==> src/rtl/snake_pkg.sv <==
// Shared types for the snake movement engine: direction codes, FSM states,
// death causes and the direction-reversal helper.
package snake_pkg;

  typedef enum logic [1:0] {
    DIR_LEFT  = 2'b00,
    DIR_RIGHT = 2'b01,
    DIR_UP    = 2'b10,
    DIR_DOWN  = 2'b11
  } dir_e;

  typedef enum logic [2:0] {
    ST_IDLE,
    ST_CALC,
    ST_SCAN,
    ST_COMMIT,
    ST_DEAD
  } state_e;

  typedef enum logic [1:0] {
    CAUSE_NONE = 2'b00,
    CAUSE_WALL = 2'b01,
    CAUSE_SELF = 2'b10
  } cause_e;

  // Direction that would reverse the snake onto its own neck.
  function automatic dir_e opposite(input dir_e d);
    dir_e r;
    r = DIR_LEFT;
    case (d)
      DIR_LEFT:  r = DIR_RIGHT;
      DIR_RIGHT: r = DIR_LEFT;
      DIR_UP:    r = DIR_DOWN;
      DIR_DOWN:  r = DIR_UP;
      default:   r = DIR_LEFT;
    endcase
    return r;
  endfunction

endpackage

==> src/rtl/snake_next_head.sv <==
// Candidate head cell for one move on a WIDTH x HEIGHT grid (index = y*WIDTH + x).
// Ports: head (current head cell), dir (move direction),
//        cand (candidate cell), wall (move leaves the grid).
// Optional macro SNAKE_WRAP_EN: edges wrap to the opposite side; wall stays 0.
module snake_next_head
  import snake_pkg::*;
#(
  parameter int unsigned WIDTH  = 32,
  parameter int unsigned HEIGHT = 24,
  parameter int unsigned POS_W  = 10
) (
  input  logic [POS_W-1:0] head,
  input  dir_e             dir,
  output logic [POS_W-1:0] cand,
  output logic             wall
);

  localparam int unsigned COL_SPAN = WIDTH * (HEIGHT - 1);

  int unsigned h;
  int unsigned x;
  int unsigned y;
  int unsigned nxt;

  always_comb begin
    h    = 32'(head);
    x    = h % WIDTH;
    y    = h / WIDTH;
    nxt  = h;
    wall = 1'b0;
    case (dir)
      DIR_LEFT: begin
        if (x == 0) begin
`ifdef SNAKE_WRAP_EN
          nxt = h + (WIDTH - 1);
`else
          wall = 1'b1;
`endif
        end else begin
          nxt = h - 1;
        end
      end
      DIR_RIGHT: begin
        if (x == WIDTH - 1) begin
`ifdef SNAKE_WRAP_EN
          nxt = h - (WIDTH - 1);
`else
          wall = 1'b1;
`endif
        end else begin
          nxt = h + 1;
        end
      end
      DIR_UP: begin
        if (y == 0) begin
`ifdef SNAKE_WRAP_EN
          nxt = h + COL_SPAN;
`else
          wall = 1'b1;
`endif
        end else begin
          nxt = h - WIDTH;
        end
      end
      default: begin
        if (y == HEIGHT - 1) begin
`ifdef SNAKE_WRAP_EN
          nxt = h - COL_SPAN;
`else
          wall = 1'b1;
`endif
        end else begin
          nxt = h + WIDTH;
        end
      end
    endcase
    cand = POS_W'(nxt);
  end

endmodule

==> src/rtl/snake_engine.sv <==
// Multi-cycle snake movement engine. Each accepted step computes a candidate
// head, checks the grid edge, scans the body one segment per clock for a
// self hit, then shifts the body in a single commit edge.
// Ports: clk, rst_n (async active-low), step/di (move request + direction),
//        grow (pulse, sets grow-pending), body (flattened segments, 0 = head),
//        head, len, ready (idle and alive), done (pulse after commit),
//        dead (sticky), dead_cause (00 none, 01 wall, 10 self).
// Optional macro SNAKE_WRAP_EN: grid edges wrap instead of killing the snake.
module snake_engine
  import snake_pkg::*;
#(
  parameter int unsigned MAX_LEN   = 16,
  parameter int unsigned WIDTH     = 32,
  parameter int unsigned HEIGHT    = 24,
  parameter int unsigned POS_W     = 10,
  parameter int unsigned LEN_W     = 5,
  parameter int unsigned START_POS = 100,
  parameter int unsigned START_LEN = 3
) (
  input  logic                     clk,
  input  logic                     rst_n,
  input  logic                     step,
  input  logic [1:0]               di,
  input  logic                     grow,
  output logic [MAX_LEN*POS_W-1:0] body,
  output logic [POS_W-1:0]         head,
  output logic [LEN_W-1:0]         len,
  output logic                     ready,
  output logic                     done,
  output logic                     dead,
  output logic [1:0]               dead_cause
);

  localparam int unsigned IDX_W = (MAX_LEN > 1) ? $clog2(MAX_LEN) : 1;

  state_e           state;
  dir_e             cur_dir;
  dir_e             mv_dir;
  logic [POS_W-1:0] seg [MAX_LEN];
  logic [POS_W-1:0] cand_q;
  logic [POS_W-1:0] cand;
  logic             wall;
  logic             grow_pend;
  logic             grow_apply;
  logic             grow_ok_c;
  logic [IDX_W-1:0] idx;
  logic [IDX_W-1:0] last_idx;

  snake_next_head #(
    .WIDTH (WIDTH),
    .HEIGHT(HEIGHT),
    .POS_W (POS_W)
  ) u_next_head (
    .head(seg[0]),
    .dir (mv_dir),
    .cand(cand),
    .wall(wall)
  );

  // Growth only applies while there is room for another segment.
  assign grow_ok_c = grow_pend && (len < LEN_W'(MAX_LEN));

  for (genvar g = 0; g < MAX_LEN; g++) begin : g_body
    assign body[g*POS_W +: POS_W] = seg[g];
  end

  assign head = seg[0];

  // Move FSM: IDLE -> CALC -> SCAN -> COMMIT -> IDLE, DEAD is terminal.
  always_ff @(posedge clk or negedge rst_n) begin
    if (!rst_n) begin
      state   <= ST_IDLE;
      cur_dir <= DIR_RIGHT;
      mv_dir  <= DIR_RIGHT;
      for (int unsigned i = 0; i < MAX_LEN; i++) begin
        seg[i] <= (i < START_LEN) ? POS_W'(START_POS - i) : '0;
      end
      len        <= LEN_W'(START_LEN);
      cand_q     <= '0;
      idx        <= '0;
      last_idx   <= '0;
      grow_pend  <= 1'b0;
      grow_apply <= 1'b0;
      ready      <= 1'b1;
      done       <= 1'b0;
      dead       <= 1'b0;
      dead_cause <= CAUSE_NONE;
    end else begin
      done <= 1'b0;
      if (grow && state != ST_DEAD) begin
        grow_pend <= 1'b1;
      end
      case (state)
        ST_IDLE: begin
          if (step) begin
            // A 180-degree reversal keeps the current heading.
            mv_dir <= (dir_e'(di) == opposite(cur_dir)) ? cur_dir : dir_e'(di);
            ready  <= 1'b0;
            state  <= ST_CALC;
          end
        end
        ST_CALC: begin
          cand_q     <= cand;
          grow_apply <= grow_ok_c;
          idx        <= '0;
          // Last scanned index: the tail vacates unless the snake grows.
          last_idx   <= grow_ok_c ? IDX_W'(len - LEN_W'(1)) : IDX_W'(len - LEN_W'(2));
          if (wall) begin
            dead       <= 1'b1;
            dead_cause <= CAUSE_WALL;
            state      <= ST_DEAD;
          end else begin
            state <= ST_SCAN;
          end
        end
        ST_SCAN: begin
          if (seg[idx] == cand_q) begin
            dead       <= 1'b1;
            dead_cause <= CAUSE_SELF;
            state      <= ST_DEAD;
          end else if (idx == last_idx) begin
            state <= ST_COMMIT;
          end else begin
            idx <= idx + IDX_W'(1);
          end
        end
        ST_COMMIT: begin
          for (int unsigned i = 1; i < MAX_LEN; i++) begin
            seg[i] <= seg[i-1];
          end
          seg[0] <= cand_q;
          if (grow_apply) begin
            len <= len + LEN_W'(1);
          end
          // A grow arriving in this very cycle survives for the next move.
          grow_pend <= grow;
          cur_dir   <= mv_dir;
          ready     <= 1'b1;
          done      <= 1'b1;
          state     <= ST_IDLE;
        end
        ST_DEAD: begin
          state <= ST_DEAD;
        end
        default: begin
          state <= ST_IDLE;
        end
      endcase
    end
  end

endmodule

==> config.mk <==
export PLATFORM = ihp-sg13g2
export DESIGN_NAME = snake_engine
export DESIGN_NICKNAME = d
export VERILOG_FILES = /design/src/rtl/snake_pkg.sv /design/src/rtl/snake_next_head.sv /design/src/rtl/snake_engine.sv
export SDC_FILE = /design/constraint.sdc
export NUM_CORES = 1
export LEC_CHECK = 0
export BUFFER_PORTS_ARGS = -buffer_cell sg13g2_buf_2
export CORE_ASPECT_RATIO = 0.6
export CORE_MARGIN = 24
export CORE_UTILIZATION = 40
export CTS_CLUSTER_SIZE = 4
export DETAILED_ROUTE_END_ITERATION = 16
export GPL_TIMING_DRIVEN = 0
export PLACE_DENSITY = 0.7
export SETUP_SLACK_MARGIN = 0.02
export SYNTH_ARGS = -nofsm -noshare
export SYNTH_HDL_FRONTEND = slang
export SYNTH_SLANG_ARGS = --single-unit
export TNS_END_PERCENT = 50
==> constraint.sdc <==
create_clock -name clk -period 2 [get_ports clk]
set_input_delay 0.1 -clock clk [delete_from_list [all_inputs] [get_ports clk]]
set_output_delay 0.1 -clock clk [all_outputs]
set_load 0.005 [all_outputs]
==> results.cfg, run 1 <==
[run_status]
outcome = finished, violations left
violations = fanout limit

[cells_and_area]
final_nets = 1087
final_area_sq_um = 21800
final_cells = 1084
drive_gt1_frac = 0.274
num_antenna_cells = 0
final_common_cell = buf_2
area_delta_synth_final_pct = 24.0
final_cell_mix = 203 x buf_2, 196 x dfrbpq_1, 166 x mux2_1

[floorplanning]
fp.dieH_microns = 210
coreArea_sq_um = 43000
row_count = 42
start_util = 0.409
dieWidth_microns = 319
die_area_sq_um = 67100
io_pins = 186
num_tap_cells = 0

[route]
drcViolationCount = 0
totalWireLength_microns = 48300
post_drt_via_cell_ratio = 6.58
num_vias = 7138
drt_iter0_drc = 345
dr.pass1.iters = 4
antenna_left = 0
wire_per_inst_microns = 44.5

[synthesis]
muxShareOfSynthArea = 0.261
synth_nets = 760
synth_comb_area_leader = multiplexers
synth_compound_area_frac = 0.0481
seq_area_frac_synth = 0.548
synth_seq_cells = 197
mappedNetlistArea_sq_um = 17600
yosysUniqueCellTypes = 35
synthCells = 754
avgSynthCellArea_sq_um = 23.3
synth_top_area_frac = 0.548
yosys_warnings = 1
synthSimpleGateAreaFrac = 0.0684
synth_area_leader_cell = dfrbpq_1
synth_xor_area_frac = 0.0206
synth_area_leaders = dfrbpq_1 55%, mux2_1 17%, mux4_1 8.9%, o21ai_1 2.7%, nand2_1 2.1%

[critical_path]
crit_family = buffers and inverters
cp_slowest_cell = mux4_1
arrival_ns = 2.18
r2r-start = idx[0]
worst-path-buf-inv = 5
crit_start = idx[0]
crit_chain = buf_4 -> buf_4 -> buf_4 -> buf_4 -> mux4_1 -> xnor2_1 -> nand3_1 -> nand2_1 -> nand4_1 -> buf_4 -> nor3_2 -> or3_1
r2r_cells = 12
required_ns = 2.26
endpoint = dead
crit_fanout = 8
cp_common_cell = buf_4
cp_num_cells = 12
end_kind = register
max_stage_delay_ns = 0.29
critical_path_class = reg2reg
cp-start-kind = register
rrSetupSlack_ns = 0.08
r2r_end = dead

[placed_design]
port_buffers = 185
place_ws_ns = -0.595
gp_congestion = 0.587
placed_cells = 1017
placedInstanceArea_sq_um = 19800
hpwlAfterDp_microns = 38600

[timing]
skew_ns = 0.00972
setup_viol = 0
drv_slew = 0
rsz0062_at_grt = true
max_freq_ghz = 0.520
finalHoldViolations = 0
slew_headroom = 0.828
period_needed_ns = 1.92
fin_hold_ws_ns = 0.272
tightest_slew_ns = 0.431
drv_fanout = 1
period_share = 0.961
fin_ws_ns = 0.0776
fin_tns_setup_ns = 0

[pwr]
power.density_nw_per_um2 = 715
pwr-share-seq = 0.438
pwr-share-comb = 0.329
ir_worst_vdd_mv = 13.4
pwr-share-clk = 0.233
switching_share = 0.263
power.switching_w = 0.00410
leakagePower_nw = 1490
p_int_w = 0.0115

[grt]
use_metal3 = 0.180
antenna_found_initial = 0
grt.overflow.total = 0
grt_max_degree = 17
grtUsagemetal2 = 0.190
busiest_layer = Metal2
grt_use_metal4 = 0.00209
grt_usage = 0.0930
grt_pass1_vias = 7744
grt_first_pass_wirelength_microns = 68100

[hold_path]
hold_class = reg2reg

[clock_tree]
tritoncts = done
cts_sinks = 197
clock_latency_ns = 0.38
clk_pin_slew_worst_paths_ns = 0.03
cts_root_buffer = buf_8
clockBufferDepth = 3
cts_buffers = 49
htreeDepth = 5

[flow_run]
maxCapViolCount = 0
-- metal layers --
metal   up-vias  wire length (microns)  share of wire
Metal5        -                    156         0.0032
Metal2     3386                  21400           0.44
Metal3      190                  25600           0.53
Metal4       14                   1110          0.023
Metal1     3548                      -              -
-- Yosys cell counts, drive strengths merged --
cell	number
mux4	41
or4	3
buf	66
nand3	10
and4	2
xor2	7
a221oi	6
dfrbpq	197
o21ai	52
a21o	3
nand2b	13
or2	5
mux2	167
xnor2	18
nor4	4
nor3	5
nor2b	6
or3	3
nand2	53
and3	1
a22oi	8
nand3b	4
a21oi	18
nor2	23
inv	33
and2	2
nand4	4
-- power by group through the flow --
stage / Clock, W / Sequential, W / Combinational [W]
after floorplan: 0 / 0.00671 / 0.00314
after global placement: 0 / 0.00688 / 0.00451
after detailed placement: 0 / 0.00686 / 0.00480
after CTS: 0.00363 / 0.00682 / 0.00499
after global routing: 0.00380 / 0.00689 / 0.00547
final: 0.00364 / 0.00683 / 0.00514
-- stage by stage --
step | power (W) | utilization
2_1_floorplan | 0.00986 | -
3_5_place_dp | 0.0117 | 0.462
6_report | 0.0156 | 0.508
3_3_place_gp | 0.0114 | 0.449
5_1_grt | 0.0162 | 0.508
4_1_cts | 0.0154 | 0.505
-- layout make-up --
type,instances,area (sq um)
multi-input cells,458,7010
inverters,33,205
flip-flops and latches,197,9650
clock buffers,49,1500
clock inverters,5,27.2
fillers,2347,21200
repair buffers,276,2670
plain buffers,66,751
-- worst register-to-register path, delay by kind of cell (launching register included) --
family                 cells  stage delay (ns)
buffers and inverters      5             0.69
XOR/XNOR                   1             0.09
multiplexers               1             0.29
AND/OR/NAND/NOR            5             0.55
flip-flops                 1             0.17
-- how the worst min path moves through the flow --
| stage | from | to | cells past startpoint |
|---|---|---|---|
| CTS | body[26] | body[36] | 1 |
| global placement | body[26] | body[36] | 1 |
| global route | body[26] | body[36] | 1 |
| detailed placement | body[25] | body[35] | 1 |
| floorplan | rst_n | body[100] | 0 |
| finish | body[25] | body[35] | 1 |
-- cell families after synthesis --
kind of cell / count (synthesis)
compound gates: 87
xor+xnor: 25
buf+inv: 99
flops: 197
mux: 208
simple gates: 138
-- registers in the layout (all words and copies together), names as in the netlist --
name / flops
body: 150
cand_q: 10
cur_dir: 2
dead: 1
dead_cause: 2
done: 1
grow_apply: 1
grow_pend: 1
head: 10
idx: 4
last_idx: 4
len: 5
mv_dir: 2
ready: 1
state: 3
-- what timing repair did --
| item | CTS | global route |
|---|---|---|
| gates cloned | 0 | 0 |
| setup buffers | 6 | 4 |
| endpoints found under the setup margin | 52 | 51 |
| hold buffers | 4 | 0 |
| hold endpoints to repair | 5 | 0 |
| gates resized for setup | 46 | 15 |
| pin swaps | 9 | 9 |
Power figures use the tool's default switching activity.
==> inputs of run 2 (changes only) <==
Settings changed: CORE_MARGIN 24 to not set.
Clock period 2 ns to 1.8 ns, I/O delays scaled along.
==> run 2 against run 1 <==
  * The run ends with fanout limit, setup timing unresolved
  * Combinational power is 11% higher
  * Maximum frequency is 3.1% lower
  * Via count is 0.88% lower
  * Sequential power is 11% higher
  * Non-clock buffer count is 8 higher
  * Cell area is 0.77% higher
  * Sequential share of layout area is 0.34 points lower
  * Worst hold slack better by 0.0031 ns
  * Utilization is 0.48 points higher
  * Wire length is 2.8% lower
  * Clock skew is 0.0029 ns lower
  * Die area is 10% lower
  * Largest cell class unchanged
==> results.cfg, run 2 (synthesis gave the netlist of run 1 again) <==
[critical_path]
max_stage_delay_ns = 0.22
crit_chain = buf_16 -> buf_16 -> buf_16 -> buf_8 -> buf_16 -> buf_16 -> mux4_1 -> o21ai_1 -> a21oi_2 -> xnor2_1 -> buf_2 -> nand4_1 -> buf_4 -> buf_1 -> buf_8 -> nand4_1 -> o21ai_1
arrival_ns = 2.23
cp_common_cell = buf_16
cp_slowest_cell = mux4_1
end_kind = register
cp-start-kind = register
required_ns = 2.05
r2r_cells = 17
critical_path_class = reg2reg
crit_fanout = 8

[cells_and_area]
multi_input_area_sq_um = 7020
area_delta_synth_final_pct = 25.0
final_area_sq_um = 22000
num_antenna_cells = 0
final_nets = 1095
final_common_cell = buf_2
finalCoreUtilization = 0.513
seq_area_sq_um = 9650
drive_gt1_frac = 0.279
final_cell_mix = 208 x buf_2, 196 x dfrbpq_1, 167 x mux2_1
nFillCells = 2263
largest_reg_flops = 150

[floorplanning]
num_tap_cells = 0
coreArea_sq_um = 42900
dieWidth_microns = 306
fp.dieH_microns = 197
start_util = 0.410
io_pins = 186
row_count = 42
die_area_sq_um = 60400

[route]
totalWireLength_microns = 46900
post_drt_via_cell_ratio = 6.48
wl_metal4_microns = 663
drcViolationCount = 0
wl_metal3_microns = 25400
drt_iter0_drc = 324
antenna_left = 0
wire_per_inst_microns = 43.0
drt-metal2-wl_microns = 20800
num_vias = 7075
dr.pass1.iters = 5

[grt]
grt_pass1_vias = 7656
grt.overflow.total = 0
grt_first_pass_wirelength_microns = 66200
grt_usage = 0.101
grt_max_degree = 17
antenna_found_initial = 0

[timing]
setup_viol = 10
skew_ns = 0.00678
tightest_slew_ns = 0.428
period_share = 1.10
slew_headroom = 0.829
finalHoldViolations = 0
period_needed_ns = 1.98
rsz0062_at_grt = true
drv_slew = 0
max_freq_ghz = 0.504
drv_fanout = 1
fin_ws_ns = -0.184

[clock_tree]
clockBufferDepth = 3
cts_sinks = 197
cts_buffers = 49
tritoncts = done
htreeDepth = 5
clock_latency_ns = 0.38
clk_pin_slew_worst_paths_ns = 0.03
cts_root_buffer = buf_8

[hold_path]
hold_class = in2reg
hold_depth = 4

[placed_design]
hpwlAfterDp_microns = 37000
gp_congestion = 0.564
placedInstanceArea_sq_um = 19900
port_buffers = 185

[run_status]
violations = fanout limit, setup timing
outcome = finished, violations left

[pwr]
ir_worst_vdd_mv = 11.1
power.density_nw_per_um2 = 789
leakagePower_nw = 1490

[flow_run]
maxCapViolCount = 0
-- run 2: worst max-delay path, delay by kind of cell (launching register included) --
kind / cells / cell delay [ns]
DFF: 1 / 0.20
and+or+nand+nor: 2 / 0.18
buffers and inverters: 10 / 0.82
muxes: 1 / 0.22
xor gates and xnor gates: 1 / 0.10
AOI/OAI and AO/OA: 3 / 0.31
-- run 2: final timing paths --
| path | startpoint | endpoint | slack [ns] |
|---|---|---|---|
| min in group asynchronous | rst_n | body[87] | 0.30 |
| setup reg to reg | idx[2] | idx[2] | -0.18 |
| setup / recovery | idx[2] | idx[2] | -0.18 |
| hold / removal | grow | grow_pend | 0.27 |
| max in group asynchronous | rst_n | body[69] | 0.70 |
| hold reg to reg | body[26] | body[36] | 0.27 |
-- run 2: final cells by class --
| type | instances | area share |
|---|---|---|
| clock inverters | 5 | 0.00124 |
| multi-input cells | 458 | 0.319 |
| flip-flops and latches | 197 | 0.439 |
| plain buffers | 66 | 0.0353 |
| inverters | 33 | 0.00907 |
| clock buffers | 49 | 0.0684 |
| repair buffers | 284 | 0.128 |
-- run 2: power breakdown --
| group | switching [W] | total [W] | internal [W] |
|---|---|---|---|
| sequential | 0.000522 | 0.00761 | 0.00709 |
| combinational | 0.00261 | 0.00572 | 0.00311 |
| clock | 0.00137 | 0.00401 | 0.00265 |
-- run 2: timing repair --
item | CTS | global route
setup endpoints to repair | 55 | 86
setup buffers | 13 | 7
cloned | 0 | 0
hold buffers | 4 | 0
pin swaps | 16 | 16
endpoints found under the hold margin | 5 | 0
resized for setup | 50 | 25
-- run 2: routing by layer --
metal	global-route usage	up-vias	part of all wire
Metal3	0.199	127	0.54
Metal1	-	3563	-
Metal2	0.202	3381	0.44
Metal5	0	-	0.0016
Metal4	0.000571	4	0.014
-- run 2: stage by stage --
step | setup slack, ns | std cells | hold slack, ns | TNS, ns | total power, W
after floorplan | 0.209 | 754 | 0.187 | 0 | 0.0110
after global placement | -1.04 | 939 | 0.264 | -180.48 | 0.0126
after detailed placement | -0.824 | 1018 | 0.268 | -18.94 | 0.0129
after CTS | -0.180 | 1088 | 0.254 | -1.40 | 0.0171
after global routing | -0.288 | 1092 | 0.284 | -2.56 | 0.0180
final | -0.184 | 1092 | 0.275 | -1.43 | 0.0173
==> inputs of run 3 (changes only) <==
Settings changed: CTS_CLUSTER_DIAMETER set to 30, TNS_END_PERCENT 50 to not set.
Clock period 1.8 ns to 2.5 ns, I/O delays scaled along.
==> run 3 against run 2 <==
  * The flow finishes with violations (fanout limit)
  * Flip-flop and latch count unchanged
  * Critical path depth is 4 lower
  * Die area did not move
  * First-iteration DRC count increased by 9.0%
  * Cell area down 2.5%
  * Critical endpoint is now idx[3]
  * Largest cell class unchanged
==> results.cfg, run 3 (synthesis gave the netlist of run 1 again) <==
[run_status]
outcome = finished, violations left
violations = fanout limit

[critical_path]
r2r_end = idx[3]
r2r-start = idx[2]
arrival_ns = 2.59
cp-start-kind = register
end_kind = register
required_ns = 2.77
r2r_cells = 13
cp_slowest_cell = mux4_1
crit_chain = buf_16 -> buf_16 -> buf_2 -> buf_8 -> buf_2 -> mux4_1 -> o21ai_1 -> a21oi_1 -> xnor2_1 -> and4_1 -> and4_1 -> nor4_1 -> or2_1
max_stage_delay_ns = 0.28
crit_fanout = 8
rrSetupSlack_ns = 0.18
critical_path_class = reg2reg

[grt]
grt_max_degree = 17
grt_pass1_vias = 7617
antenna_found_initial = 0
grt.overflow.total = 0
grt_usage = 0.100
grt_first_pass_wirelength_microns = 65600

[placed_design]
placed_cells = 1018
hpwlAfterDp_microns = 37000
place_ws_ns = -0.124
port_buffers = 185
gp_congestion = 0.564

[hold_path]
hold_class = reg2reg
hold_end = body[36]
hold_depth = 1
hold_start = body[26]

[pwr]
leakagePower_nw = 1510
p_int_w = 0.00902
pwr-share-clk = 0.237
pwr-share-comb = 0.314
ir_worst_vdd_mv = 8.02
power.switching_w = 0.00316
finalPower_w = 0.0122
pwr-share-seq = 0.449
power.density_nw_per_um2 = 568
switching_share = 0.259

[route]
wl_metal3_microns = 25300
num_vias = 6942
drt-metal2-wl_microns = 20200
wl_metal4_microns = 723
wire_per_inst_microns = 43.0
totalWireLength_microns = 46300
antenna_left = 0
drcViolationCount = 0
post_drt_via_cell_ratio = 6.45
drt_iter0_drc = 353
routed.top_layer = Metal5
dr.pass1.iters = 5

[timing]
max_freq_ghz = 0.431
rsz0062_at_grt = false
fin_hold_ws_ns = 0.276
period_needed_ns = 2.32
skew_ns = 0.00633
drv_slew = 0
period_share = 0.928
slew_headroom = 0.803
fin_ws_ns = 0.180
drv_fanout = 1
tightest_slew_ns = 0.493
setup_viol = 0
finalHoldViolations = 0

[clock_tree]
clock_latency_ns = 0.38
tritoncts = done
htreeDepth = 5
cts_root_buffer = buf_8
cts_sinks = 197
clk_pin_slew_worst_paths_ns = 0.03
clockBufferDepth = 3
postCtsSetupBuffers = 0
cts_buffers = 49

[cells_and_area]
area_delta_synth_final_pct = 21.9
num_antenna_cells = 0
final_cell_mix = 198 x buf_2, 197 x dfrbpq_1, 167 x mux2_1
final_common_cell = buf_2
nFillCells = 2304
final_nets = 1079
drive_gt1_frac = 0.250
final_cells = 1076
largest_reg_flops = 150

[flow_run]
maxCapViolCount = 0

[floorplanning]
row_count = 42
start_util = 0.410
fp.dieH_microns = 197
io_pins = 186
num_tap_cells = 0
dieWidth_microns = 306
die_area_sq_um = 60400
coreArea_sq_um = 42900
[run 3: cell types whose count changed in the layout (fill, tap and decap cells not counted), sizes merged]
| cell | delta |
|---|---|
| buf | -16 |
[run 3: metal layers]
layer	GRT usage	up-vias
Metal1	-	3533
Metal2	0.198	3296
Metal3	0.199	109
Metal4	0.000571	4
Metal5	0	-
[run 3: area by class of cell]
cell class	instances	area, sq um	share of cell area
clock inverter	5	27.2	0.00127
timing repair buffer	268	2320	0.108
clock buffer	49	1500	0.0701
inverter	33	200	0.00930
buffer	66	744	0.0347
sequential	197	9650	0.450
multi-input combinational	458	7010	0.327
[run 3: power by group through the flow]
stage | registers [W] | clock network (W) | logic (W)
6_report | 0.00547 | 0.00289 | 0.00382
5_1_grt | 0.00552 | 0.00304 | 0.00410
3_3_place_gp | 0.00551 | 0 | 0.00357
3_5_place_dp | 0.00550 | 0 | 0.00380
4_1_cts | 0.00546 | 0.00290 | 0.00382
2_1_floorplan | 0.00537 | 0 | 0.00252
[run 3: per-stage QoR]
stage	TNS (ns)	instance area, sq um	util
after floorplan	0	17600	-
after global placement	-48.96	19300	0.449
after detailed placement	-0.685	19900	0.463
after CTS	0	21400	0.500
after global routing	0	21500	0.500
final	0	21500	0.500
[run 3: repair_timing]
action | CTS | global route
endpoints found under the setup margin | 9 | 9
hold buffers | 4 | 0
resized for setup | 1 | 3
hold endpoints to repair | 5 | 0
[run 3: critical path, delay by kind of cell, from the launching register on]
kind | cells | cell delay (ns)
buffers and inverters | 5 | 0.70
and+or+nand+nor | 4 | 0.58
muxes | 1 | 0.28
AOI/OAI and AO/OA | 2 | 0.23
DFF | 1 | 0.21
xor gates and xnor gates | 1 | 0.18
[run 3: worst max-delay path by stage]
stage | slack (ns) | cells after the start | endpoint | from
floorplan | 0.91 | 10 | idx[1] | idx[2]
global placement | -0.37 | 1 | body[132] | rst_n
detailed placement | -0.12 | 13 | idx[3] | idx[2]
CTS | 0.05 | 13 | idx[3] | idx[2]
global route | 0.06 | 13 | idx[3] | idx[2]
finish | 0.18 | 13 | idx[3] | idx[2]
